This design was run with modified .lib files in place of the original ASAP7 PDK's. Gate delays, capacitances and power were changed (see the excerpt below), so these are not the results of the original ASAP7. The PDK's .lef, .gds and wire RC files are unchanged.

[config.mk]
export PLATFORM = asap7
export DESIGN_NAME = clock_btn_repeat_cu
export DESIGN_NICKNAME = d
export VERILOG_FILES = /design/src/rtl/clock_btn_repeat_cu.sv
export SDC_FILE = /design/constraint.sdc
export NUM_CORES = 1
export LEC_CHECK = 0
export BC_NLDM_LIB_FILES = /design/modified/asap7sc7p5t_AO_RVT_FF_nldm_211120.lib /design/modified/asap7sc7p5t_INVBUF_RVT_FF_nldm_220122.lib /design/modified/asap7sc7p5t_OA_RVT_FF_nldm_211120.lib /design/modified/asap7sc7p5t_SIMPLE_RVT_FF_nldm_211120.lib /design/modified/asap7sc7p5t_SEQ_RVT_FF_nldm_220123.lib
export BUFFER_PORTS_ARGS = -buffer_cell BUFx4_ASAP7_75t_R
export CORE_UTILIZATION = 45
export CORNER = BC
export CTS_CLUSTER_DIAMETER = 5
export DETAILED_ROUTE_END_ITERATION = 6
export PLACE_DENSITY_LB_ADDON = 0.08
export SLEW_MARGIN = 0
export SYNTH_ARGS = -nofsm -noshare
export SYNTH_HDL_FRONTEND = slang
export SYNTH_SLANG_ARGS = --single-unit
[constraint.sdc]
# times in ps, capacitances in fF
create_clock -name clk -period 550 [get_ports clk]
set_input_delay 55 -clock clk [delete_from_list [all_inputs] [get_ports clk]]
set_output_delay 55 -clock clk [all_outputs]
set_load 2 [all_outputs]
[src/rtl/clock_btn_repeat_cu.sv]
// Button command unit: one pulse per press, then auto-repeat while held, fixed-priority channel select.
// Latency: button sampled high at edge k -> command pulse in the cycle right after edge k.
// Backpressure: none; presses arriving while busy or during the post-release gap are dropped.
module clock_btn_repeat_cu #(
  parameter int N_BTN         = 3,
  parameter int HOLD_CYCLES   = 50_000_000,
  parameter int REPEAT_CYCLES = 10_000_000,
  parameter int GAP_CYCLES    = 1_000_000
) (
  input  logic             clk,
  input  logic             rst,
  input  logic             i_en,
  input  logic [N_BTN-1:0] i_btn,
  output logic [N_BTN-1:0] o_btn,
  output logic             o_repeat,
  output logic             o_busy
);

  // One shared counter serves HOLD, REPEAT and GAP, so it is sized for the longest interval.
  localparam int CNT_MAX_HR = (HOLD_CYCLES > REPEAT_CYCLES) ? HOLD_CYCLES : REPEAT_CYCLES;
  localparam int CNT_MAX    = (CNT_MAX_HR > GAP_CYCLES) ? CNT_MAX_HR : GAP_CYCLES;
  localparam int CNT_W      = (CNT_MAX > 1) ? $clog2(CNT_MAX) : 1;
  localparam int SEL_W      = (N_BTN > 1) ? $clog2(N_BTN) : 1;

  localparam logic [CNT_W-1:0] HOLD_LAST = CNT_W'(HOLD_CYCLES - 1);
  localparam logic [CNT_W-1:0] REP_LAST  = CNT_W'(REPEAT_CYCLES - 1);
  localparam logic [CNT_W-1:0] GAP_LAST  = CNT_W'(GAP_CYCLES - 1);

  typedef enum logic [2:0] {
    S_IDLE,
    S_PRESS,
    S_HOLD,
    S_REPEAT,
    S_GAP
  } state_t;

  state_t           r_state;
  logic [CNT_W-1:0] r_cnt;
  logic [SEL_W-1:0] r_sel;

  logic [SEL_W-1:0] w_low_idx;
  logic             w_sel_held;
  logic             w_pulse;
  logic [N_BTN-1:0] w_onehot;

  // Lowest pressed index wins; scanning downward lets the last hit be the lowest.
  always_comb begin
    w_low_idx = '0;
    for (int i = N_BTN - 1; i >= 0; i--) begin
      if (i_btn[i]) begin
        w_low_idx = SEL_W'(i);
      end
    end
  end

  assign w_sel_held = i_btn[r_sel];

  // Main FSM; the counter restarts from zero on every state change.
  always_ff @(posedge clk or posedge rst) begin
    if (rst) begin
      r_state <= S_IDLE;
      r_cnt   <= '0;
      r_sel   <= '0;
    end else if (!i_en) begin
      // Disable wins over everything; a still-held button re-triggers once enabled again.
      r_state <= S_IDLE;
      r_cnt   <= '0;
    end else begin
      case (r_state)
        S_IDLE: begin
          r_cnt <= '0;
          if (|i_btn) begin
            r_sel   <= w_low_idx;
            r_state <= S_PRESS;
          end
        end
        S_PRESS: begin
          r_state <= S_HOLD;
          r_cnt   <= '0;
        end
        S_HOLD: begin
          if (!w_sel_held) begin
            r_state <= S_GAP;
            r_cnt   <= '0;
          end else if (r_cnt == HOLD_LAST) begin
            r_state <= S_REPEAT;
            r_cnt   <= '0;
          end else begin
            r_cnt <= r_cnt + 1'b1;
          end
        end
        S_REPEAT: begin
          if (!w_sel_held) begin
            r_state <= S_GAP;
            r_cnt   <= '0;
          end else if (r_cnt == REP_LAST) begin
            r_cnt <= '0;
          end else begin
            r_cnt <= r_cnt + 1'b1;
          end
        end
        S_GAP: begin
          // Buttons are deliberately not looked at here: this is the re-trigger lockout.
          if (r_cnt == GAP_LAST) begin
            r_state <= S_IDLE;
            r_cnt   <= '0;
          end else begin
            r_cnt <= r_cnt + 1'b1;
          end
        end
        default: begin
          r_state <= S_IDLE;
          r_cnt   <= '0;
        end
      endcase
    end
  end

  // Moore decode of the pulse, gated by enable so a disable silences outputs in the same cycle.
  assign w_pulse  = i_en & ((r_state == S_PRESS) |
                            ((r_state == S_REPEAT) & (r_cnt == REP_LAST)));
  assign w_onehot = N_BTN'(1) << r_sel;
  assign o_btn    = w_pulse ? w_onehot : '0;
  assign o_repeat = i_en & (r_state == S_REPEAT);
  assign o_busy   = i_en & (r_state != S_IDLE);

endmodule

[asap7_excerpts/config.mk]
# Excerpt of asap7/config.mk
# A value set with ?= is a default, which the design's own settings replace.
export DONT_USE_CELLS          = *x1p*_ASAP7* *xp*_ASAP7*
export DONT_USE_CELLS          += SDF* ICG*
export PLACE_DENSITY ?= 0.60
export MIN_ROUTING_LAYER       ?= M2
export MIN_CLK_ROUTING_LAYER   ?= M4
export MAX_ROUTING_LAYER       ?= M7
[asap7_excerpts/tech.lef]
# Excerpt of asap7/lef/asap7_tech_1x_201209.lef
LAYER M1
  TYPE ROUTING ;
  DIRECTION VERTICAL ;
  PITCH 0.036 ;
  WIDTH 0.018 ;
END M1
LAYER M2
  TYPE ROUTING ;
  DIRECTION HORIZONTAL ;
  WIDTH 0.018 ;
  PITCH 0.045 0.036 ;
END M2
LAYER M3
  TYPE ROUTING ;
  DIRECTION VERTICAL ;
  PITCH 0.036 ;
  WIDTH 0.018 ;
END M3
LAYER M4
  TYPE ROUTING ;
  DIRECTION HORIZONTAL ;
  PITCH 0.048 ;
  WIDTH 0.024 ;
END M4
LAYER M5
  TYPE ROUTING ;
  DIRECTION VERTICAL ;
  PITCH 0.048 ;
  WIDTH 0.024 ;
END M5
LAYER M6
  TYPE ROUTING ;
  DIRECTION HORIZONTAL ;
  PITCH 0.064 ;
  WIDTH 0.032 ;
END M6
LAYER M7
  TYPE ROUTING ;
  DIRECTION VERTICAL ;
  PITCH 0.064 ;
  WIDTH 0.032 ;
  TYPE ROUTING ;
  DIRECTION VERTICAL ;
END M7
# Excerpt of asap7/lef/asap7sc7p5t_28_R_1x_220121a.lef
SITE asap7sc7p5t
  CLASS CORE ;
  SIZE 0.054 BY 0.270 ;
END asap7sc7p5t
[asap7_excerpts/setRC.tcl]
# Excerpt of asap7/setRC.tcl
# Resistance in kohm and capacitance in fF, per um of wire. Final timing uses extracted values instead.
set_layer_rc -layer M2 -resistance 4.62311E-02 -capacitance 1.84542E-01
set_layer_rc -layer M3 -resistance 3.63251E-02 -capacitance 1.53955E-01
set_layer_rc -layer M4 -resistance 2.03083E-02 -capacitance 1.89434E-01
set_layer_rc -layer M5 -resistance 1.93005E-02 -capacitance 1.71593E-01
set_layer_rc -layer M6 -resistance 1.18619E-02 -capacitance 1.76146E-01
set_layer_rc -layer M7 -resistance 1.25311E-02 -capacitance 1.47030E-01
set_wire_rc -signal -resistance 3.23151E-02 -capacitance 1.73323E-01
set_wire_rc -clock -resistance 5.13971E-02 -capacitance 1.44549E-01
[asap7_excerpts/modified/cells.lib]
/* Modified .lib (not the original ASAP7 values) */
/* An excerpt, not the whole library; the values are the modified ones that the flow read. It holds,
   for a selection of cell families, the type with the most instances after synthesis of run 1. It
   also covers part of the worst setup path after layout of run 1. Delay tables are given for some
   arcs of that path, cut to the rows and columns near its slews and loads. Further tables are
   examples, with their first few index points only. All files have the units and conditions of the
   first. Other cells, attributes and tables are omitted. */
/* /design/modified/asap7sc7p5t_AO_RVT_FF_nldm_211120.lib (modified) */
library (asap7sc7p5t_AO_RVT_FF_nldm_211120) {
  delay_model : table_lookup;
  capacitive_load_unit (1,ff);
  leakage_power_unit : "1pW";
  time_unit : "1ps";
  voltage_unit : "1V";
  nom_voltage : 0.77;
  lu_table_template (delay_template_7x7_x1) {
    variable_1 : input_net_transition;
    variable_2 : total_output_net_capacitance;
  }
  cell (AO21x1_ASAP7_75t_R) {
    area : 0.08748;
    leakage_power () {
      value : 68.8927;
    }
    pin (Y) {
      direction : output;
      function : "(A1 * A2) + (B)";
      timing () {
        related_pin : "A1";
        timing_sense : positive_unate;
        timing_type : combinational;
        cell_rise (delay_template_7x7_x1) {
          index_1 ("5, 10, 20");
          index_2 ("0.72, 1.44, 2.88");
          values ( \
            "15.2588, 18.0737, 23.1157", \
            "16.3453, 19.1648, 24.2001", \
            "18.1442, 21.0153, 26.1041" \
          );
        }
      }
    }
    pin (A1) {
      direction : input;
      capacitance : 0.545607;
    }
    pin (A2) {
      direction : input;
      capacitance : 0.558072;
    }
    pin (B) {
      direction : input;
      capacitance : 0.558327;
    }
  }
}
/* /design/modified/asap7sc7p5t_INVBUF_RVT_FF_nldm_220122.lib (modified) */
library (asap7sc7p5t_INVBUF_RVT_FF_nldm_211120) {
  lu_table_template (delay_template_7x7_x1) {
    variable_1 : input_net_transition;
    variable_2 : total_output_net_capacitance;
  }
  cell (BUFx2_ASAP7_75t_R) {
    area : 0.0729;
    leakage_power () {
      value : 52.1872;
    }
    pin (Y) {
      direction : output;
      function : "A";
      timing () {
        related_pin : "A";
        timing_sense : positive_unate;
        timing_type : combinational;
        cell_rise (delay_template_7x7_x1) {
          index_1 ("5, 10");
          index_2 ("1.44, 2.88");
          values ( \
            "14.5013, 17.1148", \
            "16.2437, 18.8505" \
          );
        }
      }
    }
    pin (A) {
      direction : input;
      capacitance : 0.634746;
    }
  }
  cell (INVx1_ASAP7_75t_R) {
    area : 0.04374;
    leakage_power () {
      value : 36.5301;
    }
    pin (Y) {
      direction : output;
      function : "!A";
      timing () {
        related_pin : "A";
        timing_sense : negative_unate;
        timing_type : combinational;
        cell_rise (delay_template_7x7_x1) {
          index_1 ("5, 10");
          index_2 ("0.72, 1.44");
          values ( \
            "7.05284, 9.73459", \
            "9.05991, 12.0182" \
          );
        }
      }
    }
    pin (A) {
      direction : input;
      capacitance : 0.512787;
    }
  }
}
/* /design/modified/asap7sc7p5t_OA_RVT_FF_nldm_211120.lib (modified) */
library (asap7sc7p5t_OA_RVT_FF_nldm_211120) {
  lu_table_template (delay_template_7x7_x1) {
    variable_1 : input_net_transition;
    variable_2 : total_output_net_capacitance;
  }
  cell (OAI21x1_ASAP7_75t_R) {
    area : 0.11664;
    leakage_power () {
      value : 89.7431;
    }
    pin (Y) {
      direction : output;
      function : "(!A1 * !A2) + (!B)";
      timing () {
        related_pin : "A1";
        timing_sense : negative_unate;
        timing_type : combinational;
        cell_rise (delay_template_7x7_x1) {
          index_1 ("5, 10, 20");
          index_2 ("0.72, 1.44, 2.88");
          values ( \
            "7.39538, 9.25384, 12.8496", \
            "8.85563, 10.6849, 14.2917", \
            "11.2926, 13.5553, 17.4188" \
          );
        }
      }
    }
    pin (A1) {
      direction : input;
      capacitance : 1.42509;
    }
    pin (A2) {
      direction : input;
      capacitance : 1.24076;
    }
    pin (B) {
      direction : input;
      capacitance : 1.58572;
    }
  }
}
/* /design/modified/asap7sc7p5t_SIMPLE_RVT_FF_nldm_211120.lib (modified) */
library (asap7sc7p5t_SIMPLE_RVT_FF_nldm_250407) {
  lu_table_template (delay_template_7x7) {
    variable_1 : input_net_transition;
    variable_2 : total_output_net_capacitance;
  }
  power_lut_template (power_template_7x7) {
    variable_1 : input_transition_time;
    variable_2 : total_output_net_capacitance;
  }
  cell (AND2x2_ASAP7_75t_R) {
    area : 0.08748;
    pin (Y) {
      direction : output;
      function : "(A * B)";
      timing () {
        related_pin : "B";
        timing_sense : positive_unate;
        timing_type : combinational;
        cell_rise (delay_template_7x7) {
          index_1 ("10, 20");
          index_2 ("1.44, 2.88");
          values ( \
            "16.1675, 18.693", \
            "18.8607, 21.3849" \
          );
        }
      }
    }
    pin (A) {
      direction : input;
      capacitance : 0.458077;
    }
    pin (B) {
      direction : input;
      capacitance : 0.467379;
    }
  }
  cell (AND3x1_ASAP7_75t_R) {
    area : 0.08748;
    cell_leakage_power : 38.6894;
    leakage_power () {
      value : 38.6894;
    }
    pin (Y) {
      direction : output;
      function : "(A * B * C)";
      internal_power () {
        related_pin : "C";
        rise_power (power_template_7x7) {
          index_1 ("5, 10, 20");
          index_2 ("0.72, 1.44");
          values ( \
            "0.409201, 0.420314", \
            "0.397135, 0.408128", \
            "0.38594, 0.393132" \
          );
        }
      }
    }
    pin (A) {
      direction : input;
      capacitance : 0.529191;
    }
    pin (B) {
      direction : input;
      capacitance : 0.496082;
    }
    pin (C) {
      direction : input;
      capacitance : 0.522788;
    }
  }
  cell (NAND2x1_ASAP7_75t_R) {
    area : 0.08748;
    cell_leakage_power : 65.7205;
    leakage_power () {
      value : 65.7205;
    }
    pin (Y) {
      direction : output;
      function : "(!A) + (!B)";
      timing () {
        related_pin : "A";
        timing_sense : negative_unate;
        timing_type : combinational;
        cell_rise (delay_template_7x7) {
          index_1 ("5, 10, 20");
          index_2 ("0.72, 1.44, 2.88");
          values ( \
            "12.7957, 16.0994, 22.5213", \
            "15.5001, 18.8235, 25.2892", \
            "20.2856, 24.24, 30.9606" \
          );
        }
      }
      internal_power () {
        related_pin : "B";
        rise_power (power_template_7x7) {
          index_1 ("5, 10, 20");
          index_2 ("0.72, 1.44");
          values ( \
            "0.357409, 0.390764", \
            "0.325978, 0.354917", \
            "0.314866, 0.332178" \
          );
        }
      }
    }
    pin (A) {
      direction : input;
      capacitance : 1.20846;
    }
    pin (B) {
      direction : input;
      capacitance : 1.21022;
    }
  }
  cell (NOR2x1_ASAP7_75t_R) {
    area : 0.08748;
    cell_leakage_power : 31.1936;
    leakage_power () {
      value : 31.1936;
    }
    pin (Y) {
      direction : output;
      function : "(!A * !B)";
      timing () {
        related_pin : "A";
        timing_sense : negative_unate;
        timing_type : combinational;
        cell_rise (delay_template_7x7) {
          index_1 ("5, 10, 20");
          index_2 ("0.72, 1.44, 2.88");
          values ( \
            "9.81613, 12.5491, 17.8944", \
            "11.5793, 14.3995, 19.7716", \
            "13.8509, 17.2133, 23.1826" \
          );
        }
      }
    }
    pin (A) {
      direction : input;
      capacitance : 0.947813;
    }
    pin (B) {
      direction : input;
      capacitance : 0.960645;
    }
  }
  cell (OR4x1_ASAP7_75t_R) {
    area : 0.10206;
    cell_leakage_power : 64.8756;
    leakage_power () {
      value : 64.8756;
    }
    pin (Y) {
      direction : output;
      function : "(A) + (B) + (C) + (D)";
    }
    pin (A) {
      direction : input;
      capacitance : 0.65693;
    }
    pin (B) {
      direction : input;
      capacitance : 0.613645;
    }
    pin (C) {
      direction : input;
      capacitance : 0.612334;
    }
    pin (D) {
      direction : input;
      capacitance : 0.630443;
    }
  }
  cell (OR4x2_ASAP7_75t_R) {
    area : 0.11664;
    pin (Y) {
      direction : output;
      function : "(A) + (B) + (C) + (D)";
      timing () {
        related_pin : "C";
        timing_sense : positive_unate;
        timing_type : combinational;
        cell_fall (delay_template_7x7) {
          index_1 ("20, 40, 80");
          index_2 ("2.88, 5.76, 11.52");
          values ( \
            "64.0908, 73.1646, 88.0304", \
            "69.9444, 79.033, 93.8932", \
            "79.3914, 88.7954, 103.977" \
          );
        }
      }
    }
    pin (A) {
      direction : input;
      capacitance : 0.656953;
    }
    pin (B) {
      direction : input;
      capacitance : 0.61397;
    }
    pin (C) {
      direction : input;
      capacitance : 0.611683;
    }
    pin (D) {
      direction : input;
      capacitance : 0.629715;
    }
  }
  cell (TIEHIx1_ASAP7_75t_R) {
    area : 0.04374;
    cell_leakage_power : 0.838901;
    leakage_power () {
      value : 0.838901;
    }
    pin (H) {
      direction : output;
      function : "1";
    }
  }
  cell (XOR2x2_ASAP7_75t_R) {
    area : 0.16038;
    cell_leakage_power : 96.2092;
    leakage_power () {
      value : 96.2092;
    }
    pin (Y) {
      direction : output;
      function : "(A * !B) + (!A * B)";
      timing () {
        related_pin : "B";
        timing_sense : non_unate;
        timing_type : combinational;
        cell_rise (delay_template_7x7) {
          index_1 ("20, 40");
          index_2 ("1.44, 2.88, 5.76");
          values ( \
            "43.6625, 47.7026, 54.5885", \
            "50.4829, 54.5049, 61.3819" \
          );
        }
      }
    }
    pin (A) {
      direction : input;
      capacitance : 0.846452;
    }
    pin (B) {
      direction : input;
      capacitance : 0.919479;
    }
  }
}
/* /design/modified/asap7sc7p5t_SEQ_RVT_FF_nldm_220123.lib (modified) */
library (asap7sc7p5t_SEQ_RVT_FF_nldm_220123) {
  lu_table_template (delay_template_7x7) {
    variable_1 : input_net_transition;
    variable_2 : total_output_net_capacitance;
  }
  power_lut_template (passive_power_template_7x1) {
    variable_1 : input_transition_time;
  }
  cell (DFFASRHQNx1_ASAP7_75t_R) {
    area : 0.37908;
    leakage_power () {
      value : 133.47;
    }
    pin (QN) {
      direction : output;
      function : "IQN";
      timing () {
        related_pin : "CLK";
        timing_sense : non_unate;
        timing_type : rising_edge;
        cell_fall (delay_template_7x7) {
          index_1 ("10, 20, 40, 80");
          index_2 ("2.88, 5.76");
          values ( \
            "65.1976, 78.1986", \
            "68.9838, 81.9855", \
            "74.5695, 87.5818", \
            "82.0105, 95.0168" \
          );
        }
      }
    }
    pin (CLK) {
      direction : input;
      capacitance : 0.427679;
      internal_power () {
        when : "(!D * !RESETN * !SETN * !QN)";
        rise_power (passive_power_template_7x1) {
          index_1 ("5, 10, 20");
          values ( \
            "0.42816, 0.421965, 0.415964" \
          );
        }
      }
    }
    pin (D) {
      direction : input;
      capacitance : 0.529915;
    }
    pin (RESETN) {
      direction : input;
      capacitance : 0.682473;
    }
    pin (SETN) {
      direction : input;
      capacitance : 0.989791;
    }
    ff (IQN,IQNN) {
      clear : "!SETN";
      clocked_on : "CLK";
      next_state : "!D";
      preset : "!RESETN";
    }
  }
}
Results with the modified .lib:
# Word level (Yosys, flattened, before mapping)
# Cells that the tools add are included.
dict set report op_classes {
  n_addsub 1
  order_cmp 1
  eq_ne 11
  shift 1
  muxes 20
  bitwise_logic 5
  n_reduce_logical 5
}
# operator n
set op_table {}
lappend op_table {{$mux W26} 6}
lappend op_table {{$pmux W26 S3} 1}
lappend op_table {{$add A26 B1 Y26 const B} 1}
lappend op_table {{$eq A26 B20 Y1 const B} 1}
lappend op_table {{$eq A26 B24 Y1 const B} 1}
lappend op_table {{$eq A26 B26 Y1 const B} 1}
lappend op_table {{$mux W3} 7}
lappend op_table {{$pmux W3 S5} 1}
lappend op_table {{$ne A3 B3 Y1 const B} 3}
lappend op_table {{$eq A3 B2 Y1 const B} 2}
lappend op_table {{$mux W2} 3}
lappend op_table {{$and A1 B1 Y1} 4}
lappend op_table {{$ne A4 B4 Y1 const B} 1}
lappend op_table {{$reduce_and A4 Y1} 1}
lappend op_table {{$eq A3 B1 Y1 const B} 1}
lappend op_table {{$eq A3 B3 Y1 const B} 1}
lappend op_table {{$logic_not A3 Y1} 1}
lappend op_table {{$lt A2 B3 Y1 const B} 1}
lappend op_table {{$reduce_and A3 Y1} 1}
lappend op_table {{$reduce_bool A3 Y1} 1}
lappend op_table {{$reduce_or A3 Y1} 1}
lappend op_table {{$shl A1 B2 Y3 const A} 1}
lappend op_table {{$bmux W1 S2} 1}
lappend op_table {{$mux W1} 1}
lappend op_table {{$or A1 B1 Y1} 1}
dict set report totals {
  reg_bits 31
  input_bits 6
  out_inout_bits 5
  elab_cells 47
}

# Depth between registers and ports, before layout
# Gate-level depths: netlist of run 1.
dict set report logic_depth {
  ltp_word 5
  ltp_mapped 8
  ltp_nobuf 6
}

# Least setup slack after synthesis of run 1
# Ideal clock, no wire load.
dict set report synth_path {
  kind {reg-to-reg}
  from {register r_cnt[0]}
  to {register r_cnt[24]}
  setup_time_ps 19.7
  t_arrival_ps 406.5
  t_required_ps 530.3
  slack_ps 123.7
  stages_incl_launch_ff 8
  path_buffers 1
  period_less_slack_ps 426.3
  cell_sequence {DFFASRHQNx1 OR5x1 BUFx3 OR4x2 OR4x2 OR3x2 XOR2x2 AND2x2}
}
dict set report synth_between {
  elab_chain_len 5
  word_cells_on_any_way 11
  classes_between {1 x add/sub; 3 x eq/ne; 7 x mux}
}
# element line_no
set synth_rtl {}
lappend synth_rtl {{from (decl)} 38} ;# logic [CNT_W-1:0] r_cnt;
lappend synth_rtl {{from (signal assigned)} 89} ;# r_cnt <= r_cnt + 1'b1;
lappend synth_rtl {{from (signal assigned)} 99} ;# r_cnt <= r_cnt + 1'b1;
lappend synth_rtl {{from (signal assigned)} 108} ;# r_cnt <= r_cnt + 1'b1;
lappend synth_rtl {{$add A26 B1 Y26 (tied with other cells)} {89, 99, 108}}
lappend synth_rtl {{$mux W26, on equally long branches} {96, 85}}
lappend synth_rtl {{$mux W26, on equally long branches} {93, 82}}
lappend synth_rtl {{$pmux W26 S3 (*)} 69} ;# case (r_state)
lappend synth_rtl {{$mux W26 (*)} 64} ;# end else if (!i_en) begin
# Every way passes the cells marked *; elsewhere a longest branch is shown, timed or not.
# A chain may end at the register's enable or synchronous reset.

# Worst setup path after layout of run 1
# Ends and elaborated chain as after synthesis.

# Cells and area after synthesis of run 1, for the excerpt's cell types
# lib_cell n area_um2
set synth_cell_usage {}
lappend synth_cell_usage {DFFASRHQNx1 31 11.751}
lappend synth_cell_usage {AND3x1 24 2.100}
lappend synth_cell_usage {NAND2x1 18 1.575}
lappend synth_cell_usage {INVx1 17 0.744}
lappend synth_cell_usage {AND2x2 12 1.050}
lappend synth_cell_usage {OAI21x1 11 1.283}
lappend synth_cell_usage {OR4x1 7 0.714}
lappend synth_cell_usage {AO21x1 6 0.525}
lappend synth_cell_usage {XOR2x2 4 0.642}
lappend synth_cell_usage {NOR2x1 4 0.350}
lappend synth_cell_usage {BUFx2 4 0.292}
lappend synth_cell_usage {OR4x2 3 0.350}
lappend synth_cell_usage {TIEHIx1 1 0.044}
lappend synth_cell_usage {{other types (18)} 56 6.284}
lappend synth_cell_usage {{all cells} 198 27.702}

# Cell delays on the worst setup path of the routed design of run 1
# Extracted parasitics: loads include the wires, and delays are computed at the effective capacitance, not at the whole load.
dict set report layout_path_start {
  kind {reg-to-reg}
  launch_clk_at_ps 41.2
}
# lib_cell arc edge_in_out wire_delay_in_ps input_transition_ps load_cap_fF cell_delay_ps t_out_ps
set layout_arcs {}
lappend layout_arcs {DFFASRHQNx1 {CLK -> QN} {rise -> fall} 0.0 21.5 5.18 79.6 120.8}
lappend layout_arcs {OR5x1 {A -> Y} {fall -> fall} 0.3 53.3 6.92 96.0 217.1}
lappend layout_arcs {OR4x2 {C -> Y} {fall -> fall} 0.8 76.5 3.96 82.0 299.9}
lappend layout_arcs {OR4x2 {C -> Y} {fall -> fall} 0.2 34.9 5.31 75.7 375.9}
lappend layout_arcs {OR3x2 {C -> Y} {fall -> fall} 0.7 40.9 3.66 59.3 435.9}
lappend layout_arcs {XOR2x2 {B -> Y} {fall -> rise} 0.2 29.5 0.51 44.3 480.5}
lappend layout_arcs {AND2x2 {B -> Y} {rise -> rise} 0.0 10.8 0.56 14.8 495.3}
dict set report layout_capture {
  t_arrival_ps 495.4
  t_required_ps 577.2
  slack_ps 81.8
}

Results with the modified .lib:
==> impl_table.tex, run 1 <==
\begin{tabular}{lr}
\hline
Metric & Value \\
\hline
\multicolumn{2}{l}{\textbf{Outcome}} \\
Outcome & finished clean \\
\multicolumn{2}{l}{\textbf{Finish}} \\
Final antenna diode count & 0 \\
Area grow syn2layout & 15.1\% \\
Share of final-layout standard cells stronger than drive strength 1 & 0.271 \\
Multi-input logic area & 14.7 µm² \\
Fill cell total of the finished layout & 336 \\
Area taken by flip-flops and latches & 11.8 µm² \\
Number of nets at the end of the flow & 245 \\
\multicolumn{2}{l}{\textbf{Die}} \\
Area of the placeable core & 58.8 µm² \\
Starting density of the core & 0.471 \\
Cell row count & 28 \\
Horizontal extent of the die & 9.85 µm \\
Die Y-Extent & 9.85 µm \\
\# IOs & 11 \\
Die area & 96.9 µm² \\
\multicolumn{2}{l}{\textbf{STA}} \\
Upper clock frequency limit & 2140 MHz \\
Post-route clock period utilization & 0.851 \\
Final sum of negative setup slack & 0 ps \\
Max-slew violation count & 0 \\
RSZ-0062 raised after global routing & no \\
Least-Margin Pin Slew & 235 ps \\
Hold slack & 31.3 ps \\
Fin Clk Skew & 3.99 ps \\
Number of hold violations in the final report & 0 \\
Clock period minus final worst setup slack & 468 ps \\
Setup-violating endpoint count in the final report & 0 \\
Max-Slew Margin vs Limit & 0.265 \\
\multicolumn{2}{l}{\textbf{Setup path}} \\
Slowest-stage cell, CP & OR5x1\_ASAP7\_75t\_R \\
Largest incremental delay on the critical path & 96 ps \\
Critical Path, Cell by Cell & OR5x1 > OR4x2 > OR4x2 > OR3x2 > XOR2x2 > AND2x2 \\
Length in cells of the worst reg-to-reg path & 6 \\
Worst-path maximum fanout & 7 \\
Startpoint of the most critical setup path & r\_cnt[0] \\
Startpoint type of the worst setup path & register \\
FF-to-FF setup slack & 82 ps \\
Worst setup path endpoint & r\_cnt[24] \\
Launch instance of the worst register-to-register path & r\_cnt[0] \\
Arrival time reported for the critical path endpoint & 495 ps \\
Buffers \& Inverters on Critical Path & 0 \\
Most common cell type on the critical path & OR4x2\_ASAP7\_75t\_R \\
Required time of the worst setup path & 577 ps \\
Type of element capturing the critical path & register \\
Crit path max-delay family & simple AND/OR/NAND/NOR gates \\
CP Depth & 6 \\
Crit Path Class & reg2reg \\
Worst flop-to-flop path endpoint & r\_cnt[24] \\
\multicolumn{2}{l}{\textbf{Place}} \\
Port-buffer cells & 10 \\
DPL Wire Length & 350 µm \\
Weighted congestion reported at the end of routability-driven placement & 0.569 \\
\multicolumn{2}{l}{\textbf{Pwr}} \\
Total power per unit cell area & 6580 nW/µm² \\
Highest ir drop seen on vdd & 1.11 mV \\
Leakage Power & 11.7 nW \\
\multicolumn{2}{l}{\textbf{Clocking}} \\
Resize count post-CTS & 0 \\
Number of buffers on the longest clock path & 2 \\
TritonCTS sink count & 31 \\
Insertion delay of the later-clocked pin in the worst-skew pair & 43 ps \\
Hold-fix buffers at CTS & 0 \\
CTS Buf Count & 5 \\
Clock tree from TritonCTS & built \\
Root Driver & BUFx2\_ASAP7\_75t\_R \\
Setup fix buffers added after clock tree synthesis & 0 \\
Deepest level of the CTS H-tree & 2 \\
CTS clock-pin slew for the worst setup and hold paths & 21 ps \\
\multicolumn{2}{l}{\textbf{Yosys}} \\
Combined area of all synthesized cells & 27.7 µm² \\
Number of distinct library cell variants in the gate-level netlist after synthesis & 31 \\
Cells after Synth & 198 \\
Proportion of synthesized chip area in sequential cells & 0.424 \\
Warnings, synthesis & 1 \\
Post-synthesis area per instance & 0.140 µm² \\
Number of register bits inferred by synthesis & 31 \\
\multicolumn{2}{l}{\textbf{Global routing}} \\
Overflow left after global routing & 0 \\
Global routing usage on M2 & 0.158 \\
GR peak layer & M2 \\
Routing usage on M4 & 0.0175 \\
First-pass GRT wire length & 800 µm \\
Largest net degree at the start of global routing & 32 \\
Global-route usage over all layers & 0.0627 \\
Number of global-route vias before repair & 1739 \\
GR M3 Demand/Resource & 0.113 \\
\multicolumn{2}{l}{\textbf{Flow run}} \\
Max Cap Viol & 0 \\
\multicolumn{2}{l}{\textbf{Route}} \\
Vias per inst & 6.54 \\
Remaining antenna violation count after routing & 0 \\
Final routed wire length divided by cell count & 1.60 µm \\
DR iter-0 viols & 52 \\
Vias after detailed routing & 1937 \\
Post-detailed-route DRC marker count & 0 \\
Number of iterations in the first detailed-routing pass & 3 \\
Sum of routed wire length over all layers & 474 µm \\
\multicolumn{2}{l}{\textbf{Worst hold path}} \\
Hold/Removal Path Class & in2reg \\
\hline
\end{tabular}
[how the worst min path moves through the flow]
stage                  start    endpoint  slack [ps]  depth (start not counted)
floorplan           i_btn[1]    r_sel[0]          59                          1
global placement    r_cnt[2]    r_cnt[2]          66                          2
detailed placement  r_cnt[2]    r_cnt[2]          67                          2
CTS                     i_en  r_state[2]          30                          2
global route            i_en  r_state[2]          29                          2
finish                  i_en  r_state[2]          31                          2
[layout by cell type (no fill, tap or decap), types with 2 or more instances in the layout]
master	count
NOR3x1_ASAP7_75t_R	3
OR4x2_ASAP7_75t_R	3
BUFx4_ASAP7_75t_R	10
OR4x1_ASAP7_75t_R	7
OR2x2_ASAP7_75t_R	7
OR3x1_ASAP7_75t_R	7
AND3x1_ASAP7_75t_R	24
OAI21x1_ASAP7_75t_R	11
BUFx5_ASAP7_75t_R	2
OR2x4_ASAP7_75t_R	2
AND4x1_ASAP7_75t_R	5
AO21x1_ASAP7_75t_R	6
OR3x4_ASAP7_75t_R	2
NAND2x1_ASAP7_75t_R	18
OA211x2_ASAP7_75t_R	3
TIEHIx1_ASAP7_75t_R	31
DFFASRHQNx1_ASAP7_75t_R	31
OR5x1_ASAP7_75t_R	6
INVx1_ASAP7_75t_R	17
AND5x1_ASAP7_75t_R	3
NOR2x1_ASAP7_75t_R	4
OA21x2_ASAP7_75t_R	8
XOR2x2_ASAP7_75t_R	4
BUFx2_ASAP7_75t_R	5
AND2x2_ASAP7_75t_R	12
OR3x2_ASAP7_75t_R	2
[final cells by class]
class	instances	area share
flip-flops and latches	31	0.369
inverters	17	0.0233
well taps	56	0.0512
clock inverters	1	0.00274
clock buffers	7	0.0187
repair buffers	10	0.0320
tie cells	31	0.0425
multi-input cells	143	0.461
[state kept, by name (all words and copies together), names as in the netlist]
name	cells
r_cnt	26
r_sel	2
r_state	3
[kinds of logic after synthesis]
group	count (synthesis)	synth area share
AND/OR/NAND/NOR	106	0.368
flip-flops	31	0.424
XOR/XNOR	5	0.0289
AO/OA/AOI/OAI	32	0.133
other	1	0.00158
buffers and inverters	23	0.0437
[synthesized netlist by cell type]
| master | number | area share |
|---|---|---|
| AND2x2_ASAP7_75t_R | 12 | 0.038 |
| AND3x1_ASAP7_75t_R | 24 | 0.076 |
| AND3x2_ASAP7_75t_R | 1 | 0.0037 |
| AND4x1_ASAP7_75t_R | 5 | 0.018 |
| AND5x1_ASAP7_75t_R | 3 | 0.013 |
| AO211x2_ASAP7_75t_R | 1 | 0.0084 |
| AO21x1_ASAP7_75t_R | 6 | 0.019 |
| AO221x1_ASAP7_75t_R | 1 | 0.0053 |
| AO32x1_ASAP7_75t_R | 1 | 0.0042 |
| BUFx2_ASAP7_75t_R | 4 | 0.011 |
| BUFx3_ASAP7_75t_R | 2 | 0.0063 |
| DFFASRHQNx1_ASAP7_75t_R | 31 | 0.42 |
| INVx1_ASAP7_75t_R | 17 | 0.027 |
| NAND2x1_ASAP7_75t_R | 18 | 0.057 |
| NOR2x1_ASAP7_75t_R | 4 | 0.013 |
| NOR3x1_ASAP7_75t_R | 3 | 0.017 |
| OA211x2_ASAP7_75t_R | 3 | 0.013 |
| OA21x2_ASAP7_75t_R | 8 | 0.029 |
| OA31x2_ASAP7_75t_R | 1 | 0.0079 |
| OAI21x1_ASAP7_75t_R | 11 | 0.046 |
| OR2x2_ASAP7_75t_R | 7 | 0.022 |
| OR2x4_ASAP7_75t_R | 2 | 0.0084 |
| OR3x1_ASAP7_75t_R | 7 | 0.022 |
| OR3x2_ASAP7_75t_R | 2 | 0.0074 |
| OR3x4_ASAP7_75t_R | 2 | 0.0095 |
| OR4x1_ASAP7_75t_R | 7 | 0.026 |
| OR4x2_ASAP7_75t_R | 3 | 0.013 |
| OR5x1_ASAP7_75t_R | 6 | 0.025 |
| TIEHIx1_ASAP7_75t_R | 1 | 0.0016 |
| XNOR2x2_ASAP7_75t_R | 1 | 0.0058 |
| XOR2x2_ASAP7_75t_R | 4 | 0.023 |
[routing by layer]
layer / wire length, µm / part of all wire / vias up
M7: 0 / 0 / -
M2: 211 / 0.45 / 1084
M5: 11 / 0.023 / 0
M1: - / - / 757
M3: 219 / 0.46 / 83
M4: 32 / 0.068 / 13
M6: 0 / 0 / 0
[metrics by stage]
stage          cells   util  power [W]  worst slack [ps]  area [µm²]
4_1_cts          296  0.542   0.000210              82.4        31.9
6_report         296  0.542   0.000210              81.8        31.9
2_1_floorplan    228      -   0.000143               124        29.0
3_3_place_gp     288  0.531   0.000154              88.3        31.2
5_1_grt          296  0.542   0.000217              70.0        31.9
3_5_place_dp     288  0.531   0.000154              85.9        31.2
[power by group]
group | leakage, nW | internal, W | switching (W)
sequential | 2.19 | 0.0000744 | 0.00000935
clock | 0.321 | 0.0000309 | 0.0000267
combinational | 9.22 | 0.0000370 | 0.0000314
(Power assumes the default switching activity.)
==> run 2, diff against run 1 <==
Settings changed: PLACE_DENSITY set to 0.61, PLACE_DENSITY_LB_ADDON 0.08 to not set.
Results with the modified .lib:
==> run 2 against run 1 <==
Cell count did not move; combinational power barely moved; clock power fell by 14%; flip-flop and latch count did not move; sequential share of layout area rose by 0.084 points; total power fell by 3.8%; global-route usage rose by 0.19 points; maximum frequency fell by 0.38%; utilization fell by 0.12 points; non-clock buffer count did not move; sequential power barely moved; clock skew rose by 0.26 ps.
==> impl_table.tex, run 2 (same netlist as run 1, synthesis figures left out) <==
\begin{tabular}{lr}
\hline
Metric & Value \\
\hline
\multicolumn{2}{l}{\textbf{Outcome}} \\
Outcome & finished clean \\
\multicolumn{2}{l}{\textbf{Die}} \\
Starting density of the core & 0.471 \\
Horizontal extent of the die & 9.85 µm \\
Die Y-Extent & 9.85 µm \\
Die area & 96.9 µm² \\
Cell row count & 28 \\
Area of the placeable core & 58.8 µm² \\
\# IOs & 11 \\
\multicolumn{2}{l}{\textbf{Route}} \\
Final routed wire length divided by cell count & 1.66 µm \\
Number of iterations in the first detailed-routing pass & 4 \\
Vias after detailed routing & 1981 \\
DR iter-0 viols & 38 \\
Remaining antenna violation count after routing & 0 \\
Sum of routed wire length over all layers & 492 µm \\
Vias per inst & 6.69 \\
Post-detailed-route DRC marker count & 0 \\
\multicolumn{2}{l}{\textbf{Finish}} \\
Final std cell area, no fill & 31.8 µm² \\
Share of final-layout standard cells stronger than drive strength 1 & 0.267 \\
Multi-input logic area & 14.7 µm² \\
Final antenna diode count & 0 \\
Flip-flop count of the largest register after layout & 26 \\
Area grow syn2layout & 14.8\% \\
Leading cell types in the layout, fill and taps excluded & DFFASRHQNx1\_ASAP7\_75t\_R (31), TIEHIx1\_ASAP7\_75t\_R (31), AND3x1\_ASAP7\_75t\_R (24) \\
Number of nets at the end of the flow & 245 \\
Largest Register & r\_cnt \\
Area taken by flip-flops and latches & 11.8 µm² \\
Top Registers & r\_cnt x26, r\_state x3, r\_sel x2 \\
Fill cell total of the finished layout & 337 \\
\multicolumn{2}{l}{\textbf{Clocking}} \\
Resize count post-CTS & 0 \\
TritonCTS sink count & 31 \\
CTS clock-pin slew for the worst setup and hold paths & 22 ps \\
Root Driver & BUFx2\_ASAP7\_75t\_R \\
Hold-fix buffers at CTS & 0 \\
Clock tree from TritonCTS & built \\
Setup fix buffers added after clock tree synthesis & 0 \\
Number of buffers on the longest clock path & 2 \\
CTS Buf Count & 5 \\
Deepest level of the CTS H-tree & 2 \\
Insertion delay of the later-clocked pin in the worst-skew pair & 42 ps \\
\multicolumn{2}{l}{\textbf{STA}} \\
Post-route clock period utilization & 0.855 \\
Number of hold violations in the final report & 0 \\
Final sum of negative setup slack & 0 ps \\
Fin Clk Skew & 4.25 ps \\
Setup-violating endpoint count in the final report & 0 \\
Max-slew violation count & 0 \\
Max-Slew Margin vs Limit & 0.268 \\
Upper clock frequency limit & 2130 MHz \\
Clock period minus final worst setup slack & 470 ps \\
RSZ-0062 raised after global routing & no \\
Least-Margin Pin Slew & 234 ps \\
\multicolumn{2}{l}{\textbf{Flow run}} \\
Max Cap Viol & 0 \\
\multicolumn{2}{l}{\textbf{Pwr}} \\
Net switching component of the power & 0.0000672 W \\
Leakage Power & 11.7 nW \\
Cell-internal power & 0.000135 W \\
Highest ir drop seen on vdd & 1.15 mV \\
Combinational group share of total power & 0.340 \\
Power share of the clock group & 0.247 \\
Register share of total power & 0.413 \\
Switching Share & 0.333 \\
Total power per unit cell area & 6340 nW/µm² \\
\multicolumn{2}{l}{\textbf{Place}} \\
DPL Wire Length & 365 µm \\
Port-buffer cells & 10 \\
Area after detailed placement & 31.2 µm² \\
Weighted congestion reported at the end of routability-driven placement & 0.580 \\
\multicolumn{2}{l}{\textbf{Setup path}} \\
Required time of the worst setup path & 576 ps \\
Most common cell type on the critical path & OR4x2\_ASAP7\_75t\_R \\
Slowest-stage cell, CP & OR5x1\_ASAP7\_75t\_R \\
Worst-path maximum fanout & 7 \\
Startpoint type of the worst setup path & register \\
Largest incremental delay on the critical path & 96 ps \\
Critical Path, Cell by Cell & OR5x1 > OR4x2 > OR4x2 > OR3x2 > XOR2x2 > AND2x2 \\
Type of element capturing the critical path & register \\
Crit Path Class & reg2reg \\
Arrival time reported for the critical path endpoint & 496 ps \\
\multicolumn{2}{l}{\textbf{Global routing}} \\
Number of global-route vias before repair & 1865 \\
First-pass GRT wire length & 831 µm \\
Largest net degree at the start of global routing & 32 \\
Global-route usage over all layers & 0.0646 \\
Overflow left after global routing & 0 \\
\multicolumn{2}{l}{\textbf{Worst hold path}} \\
Hold/Removal Path Class & in2reg \\
\hline
\end{tabular}
==> run 2: cell count changes in the layout (fill, tap and decap cells not counted), sizes merged <==
| cell | change |
|---|---|
| INV | +1 |
| BUF | -1 |
==> run 2: power by group through the flow <==
stage	sequential, W	clock, W	combinational, W
finish	0.0000834	0.0000497	0.0000686
global route	0.0000841	0.0000526	0.0000713
CTS	0.0000833	0.0000505	0.0000683
detailed placement	0.0000856	0	0.0000681
global placement	0.0000854	0	0.0000675
floorplan	0.0000842	0	0.0000583
==> run 2: final cells by class <==
type	count	share of cell area
clock buffers	6	0.0151
clock inverters	2	0.00412
inverters	17	0.0234
multi-input cells	143	0.462
flip-flops and latches	31	0.369
well taps	56	0.0513
tie cells	31	0.0426
repair buffers	10	0.0321
==> run 2: per-layer routing <==
layer	vias to the layer above	global-route usage	wire length, µm
M1	757	-	-
M6	0	0	0
M2	1127	0.143	195
M4	13	0.0166	27
M5	0	0.0178	10
M7	-	0	0
M3	84	0.135	258
==> run 2: worst paths after layout <==
check	cells past startpoint	endpoint	start	slack, ps
setup / recovery	6	r_cnt[24]	r_cnt[0]	80
hold / removal	2	r_state[2]	i_en	31
setup reg to reg	6	r_cnt[24]	r_cnt[0]	80
hold reg to reg	2	r_cnt[15]	r_cnt[15]	68
max in group asynchronous	2	r_cnt[0]	rst	445
min in group asynchronous	2	r_cnt[25]	rst	68
==> run 2: critical path: cells and delay by family (launching register included) <==
family,cells,cell delay (ps)
xor gates and xnor gates,1,44
and+or+nand+nor,5,328
DFF,1,79
==> run 2: metrics by stage <==
step	instances	util	hold WS (ps)	worst slack, ps	total power [W]
after floorplan	228	-	59.4	124	0.000143
after global placement	288	0.531	65.7	90.0	0.000153
after detailed placement	288	0.531	66.9	85.1	0.000154
after CTS	296	0.541	29.7	81.7	0.000202
after global routing	296	0.541	28.6	68.9	0.000208
final	296	0.541	30.6	80.0	0.000202
==> run 3, diff against run 2 <==
Settings changed: CORE_UTILIZATION 45 to 54, PLACE_DENSITY 0.61 to 0.74.
Clock period 550 ps to 390 ps, I/O delays scaled along.
Results with the modified .lib:
==> run 3 against run 2 <==
Via count grew 4.7%; largest cell class unchanged; count of clock-buffer cells in the layout grew 1; final area grew 7.1%; critical path type unchanged; sequential share of layout area shrank 2.5 points; die area shrank 13%; flip-flop and latch count is the same.
==> impl_table.tex, run 3 (same netlist as run 1, synthesis figures left out) <==
\begin{tabular}{lr}
\hline
Metric & Value \\
\hline
\multicolumn{2}{l}{\textbf{Die}} \\
Die area & 83.9 µm² \\
\# IOs & 11 \\
Starting density of the core & 0.554 \\
Area of the placeable core & 50.0 µm² \\
Horizontal extent of the die & 9.16 µm \\
Die Y-Extent & 9.16 µm \\
Cell row count & 26 \\
\multicolumn{2}{l}{\textbf{Setup path}} \\
Startpoint of the most critical setup path & r\_cnt[2] \\
Arrival time reported for the critical path endpoint & 408 ps \\
Required time of the worst setup path & 414 ps \\
FF-to-FF setup slack & 6 ps \\
Critical Path, Cell by Cell & OR5x1 > BUFx3 > OR3x4 > OR3x2 > OR4x1 > XNOR2x2 > AND2x2 \\
Type of element capturing the critical path & register \\
Worst-path maximum fanout & 5 \\
Crit Path Class & reg2reg \\
Length in cells of the worst reg-to-reg path & 7 \\
Startpoint type of the worst setup path & register \\
Launch instance of the worst register-to-register path & r\_cnt[2] \\
Worst setup path endpoint & r\_cnt[19] \\
Largest incremental delay on the critical path & 63 ps \\
Slowest-stage cell, CP & DFFASRHQNx1\_ASAP7\_75t\_R \\
Worst flop-to-flop path endpoint & r\_cnt[19] \\
\multicolumn{2}{l}{\textbf{Finish}} \\
Area taken by flip-flops and latches & 11.8 µm² \\
Multi-input logic area & 14.7 µm² \\
Largest Register & r\_cnt \\
Flip-flop count of the largest register after layout & 26 \\
Area grow syn2layout & 23.1\% \\
Number of nets at the end of the flow & 272 \\
Top Registers & r\_cnt x26, r\_state x3, r\_sel x2 \\
Final antenna diode count & 0 \\
Fill cell total of the finished layout & 303 \\
Leading cell types in the layout, fill and taps excluded & DFFASRHQNx1\_ASAP7\_75t\_R (31), TIEHIx1\_ASAP7\_75t\_R (31), BUFx3\_ASAP7\_75t\_R (27) \\
Filler-free cell count of the finished design & 319 \\
Share of final-layout standard cells stronger than drive strength 1 & 0.341 \\
\multicolumn{2}{l}{\textbf{Clocking}} \\
Setup fix buffers added after clock tree synthesis & 0 \\
Root Driver & BUFx2\_ASAP7\_75t\_R \\
CTS Buf Count & 5 \\
CTS clock-pin slew for the worst setup and hold paths & 21 ps \\
Clock tree from TritonCTS & built \\
Hold-fix buffers at CTS & 0 \\
Number of buffers on the longest clock path & 2 \\
Resize count post-CTS & 0 \\
Insertion delay of the later-clocked pin in the worst-skew pair & 41 ps \\
TritonCTS sink count & 31 \\
Deepest level of the CTS H-tree & 2 \\
\multicolumn{2}{l}{\textbf{Route}} \\
Post-detailed-route DRC marker count & 0 \\
Total routed wire length on the M2 layer & 190 µm \\
DR iter-0 viols & 16 \\
Remaining antenna violation count after routing & 0 \\
Final routed wire length divided by cell count & 1.52 µm \\
Number of iterations in the first detailed-routing pass & 3 \\
Length of routed M4 wiring & 37 µm \\
Vias per inst & 6.50 \\
Sum of routed wire length over all layers & 485 µm \\
Amount of wire on M3 after detailed routing & 248 µm \\
Vias after detailed routing & 2074 \\
\multicolumn{2}{l}{\textbf{Pwr}} \\
Highest ir drop seen on vdd & 1.63 mV \\
Leakage Power & 14.2 nW \\
Total power per unit cell area & 8650 nW/µm² \\
Overall power of the completed layout & 0.000295 W \\
\multicolumn{2}{l}{\textbf{Flow run}} \\
Max Cap Viol & 0 \\
\multicolumn{2}{l}{\textbf{Worst hold path}} \\
Hold/Removal Path Class & in2reg \\
\multicolumn{2}{l}{\textbf{STA}} \\
Upper clock frequency limit & 2610 MHz \\
Max-slew violation count & 0 \\
Least-Margin Pin Slew & 228 ps \\
Fin Clk Skew & 2.77 ps \\
Hold slack & 16.3 ps \\
Post-route clock period utilization & 0.984 \\
Clock period minus final worst setup slack & 384 ps \\
RSZ-0062 raised after global routing & no \\
Number of hold violations in the final report & 0 \\
Max-Slew Margin vs Limit & 0.287 \\
Setup-violating endpoint count in the final report & 0 \\
\multicolumn{2}{l}{\textbf{Global routing}} \\
Number of global-route vias before repair & 1876 \\
Largest net degree at the start of global routing & 32 \\
Global-route usage over all layers & 0.0741 \\
Overflow left after global routing & 0 \\
First-pass GRT wire length & 816 µm \\
\multicolumn{2}{l}{\textbf{Outcome}} \\
Outcome & finished clean \\
\multicolumn{2}{l}{\textbf{Place}} \\
Placed instance count & 310 \\
Weighted congestion reported at the end of routability-driven placement & 0.553 \\
DPL Wire Length & 370 µm \\
Port-buffer cells & 10 \\
\hline
\end{tabular}
-- run 3: worst min-delay path by stage --
| stage | cells after the start | endpoint | start | slack [ps] |
|---|---|---|---|---|
| after floorplan | 1 | r_sel[0] | i_btn[1] | 43 |
| after global placement | 2 | r_state[2] | i_en | 63 |
| after detailed placement | 2 | r_state[2] | i_en | 63 |
| after CTS | 2 | r_state[2] | i_en | 15 |
| after global routing | 2 | r_state[2] | i_en | 13 |
| final | 2 | r_state[2] | i_en | 16 |
-- run 3: through the flow --
step	setup TNS (ps)	setup slack [ps]	instance area, µm²	utilization
after global placement	0	11.9	33.4	0.667
after global routing	0	0.321	34.1	0.681
after floorplan	-85.2	-35.4	29.0	-
final	0	6.25	34.1	0.681
after CTS	0	5.40	34.0	0.679
after detailed placement	0	10.1	33.4	0.667
-- run 3: power breakdown --
part,internal (W),switching (W),leakage (nW),total [W]
Sequential,0.000105,0.0000122,2.19,0.000117
Clock,0.0000424,0.0000349,0.266,0.0000772
Combinational,0.0000552,0.0000454,11.7,0.000101
-- run 3: routing by layer --
| layer | share of wire | global-route usage |
|---|---|---|
| M5 | 0.016 | 0.0200 |
| M4 | 0.076 | 0.0225 |
| M7 | 0 | 0 |
| M2 | 0.39 | 0.163 |
| M6 | 0 | 0 |
| M3 | 0.51 | 0.154 |
-- run 3: area by class of cell --
class                      instances  share of cell area
multi-input combinational        143               0.431
clock inverter                     1             0.00128
tap                               52              0.0445
sequential                        31               0.345
tie                               31              0.0398
inverter                          17              0.0218
timing repair buffer              37              0.0992
clock buffer                       7              0.0175
-- run 3: worst max-delay path: cells and delay by family, from the launching register on --
kind / cells / cell delay [ps]
flops: 1 / 63
simple gates: 5 / 243
xor+xnor: 1 / 37
buf+inv: 1 / 22
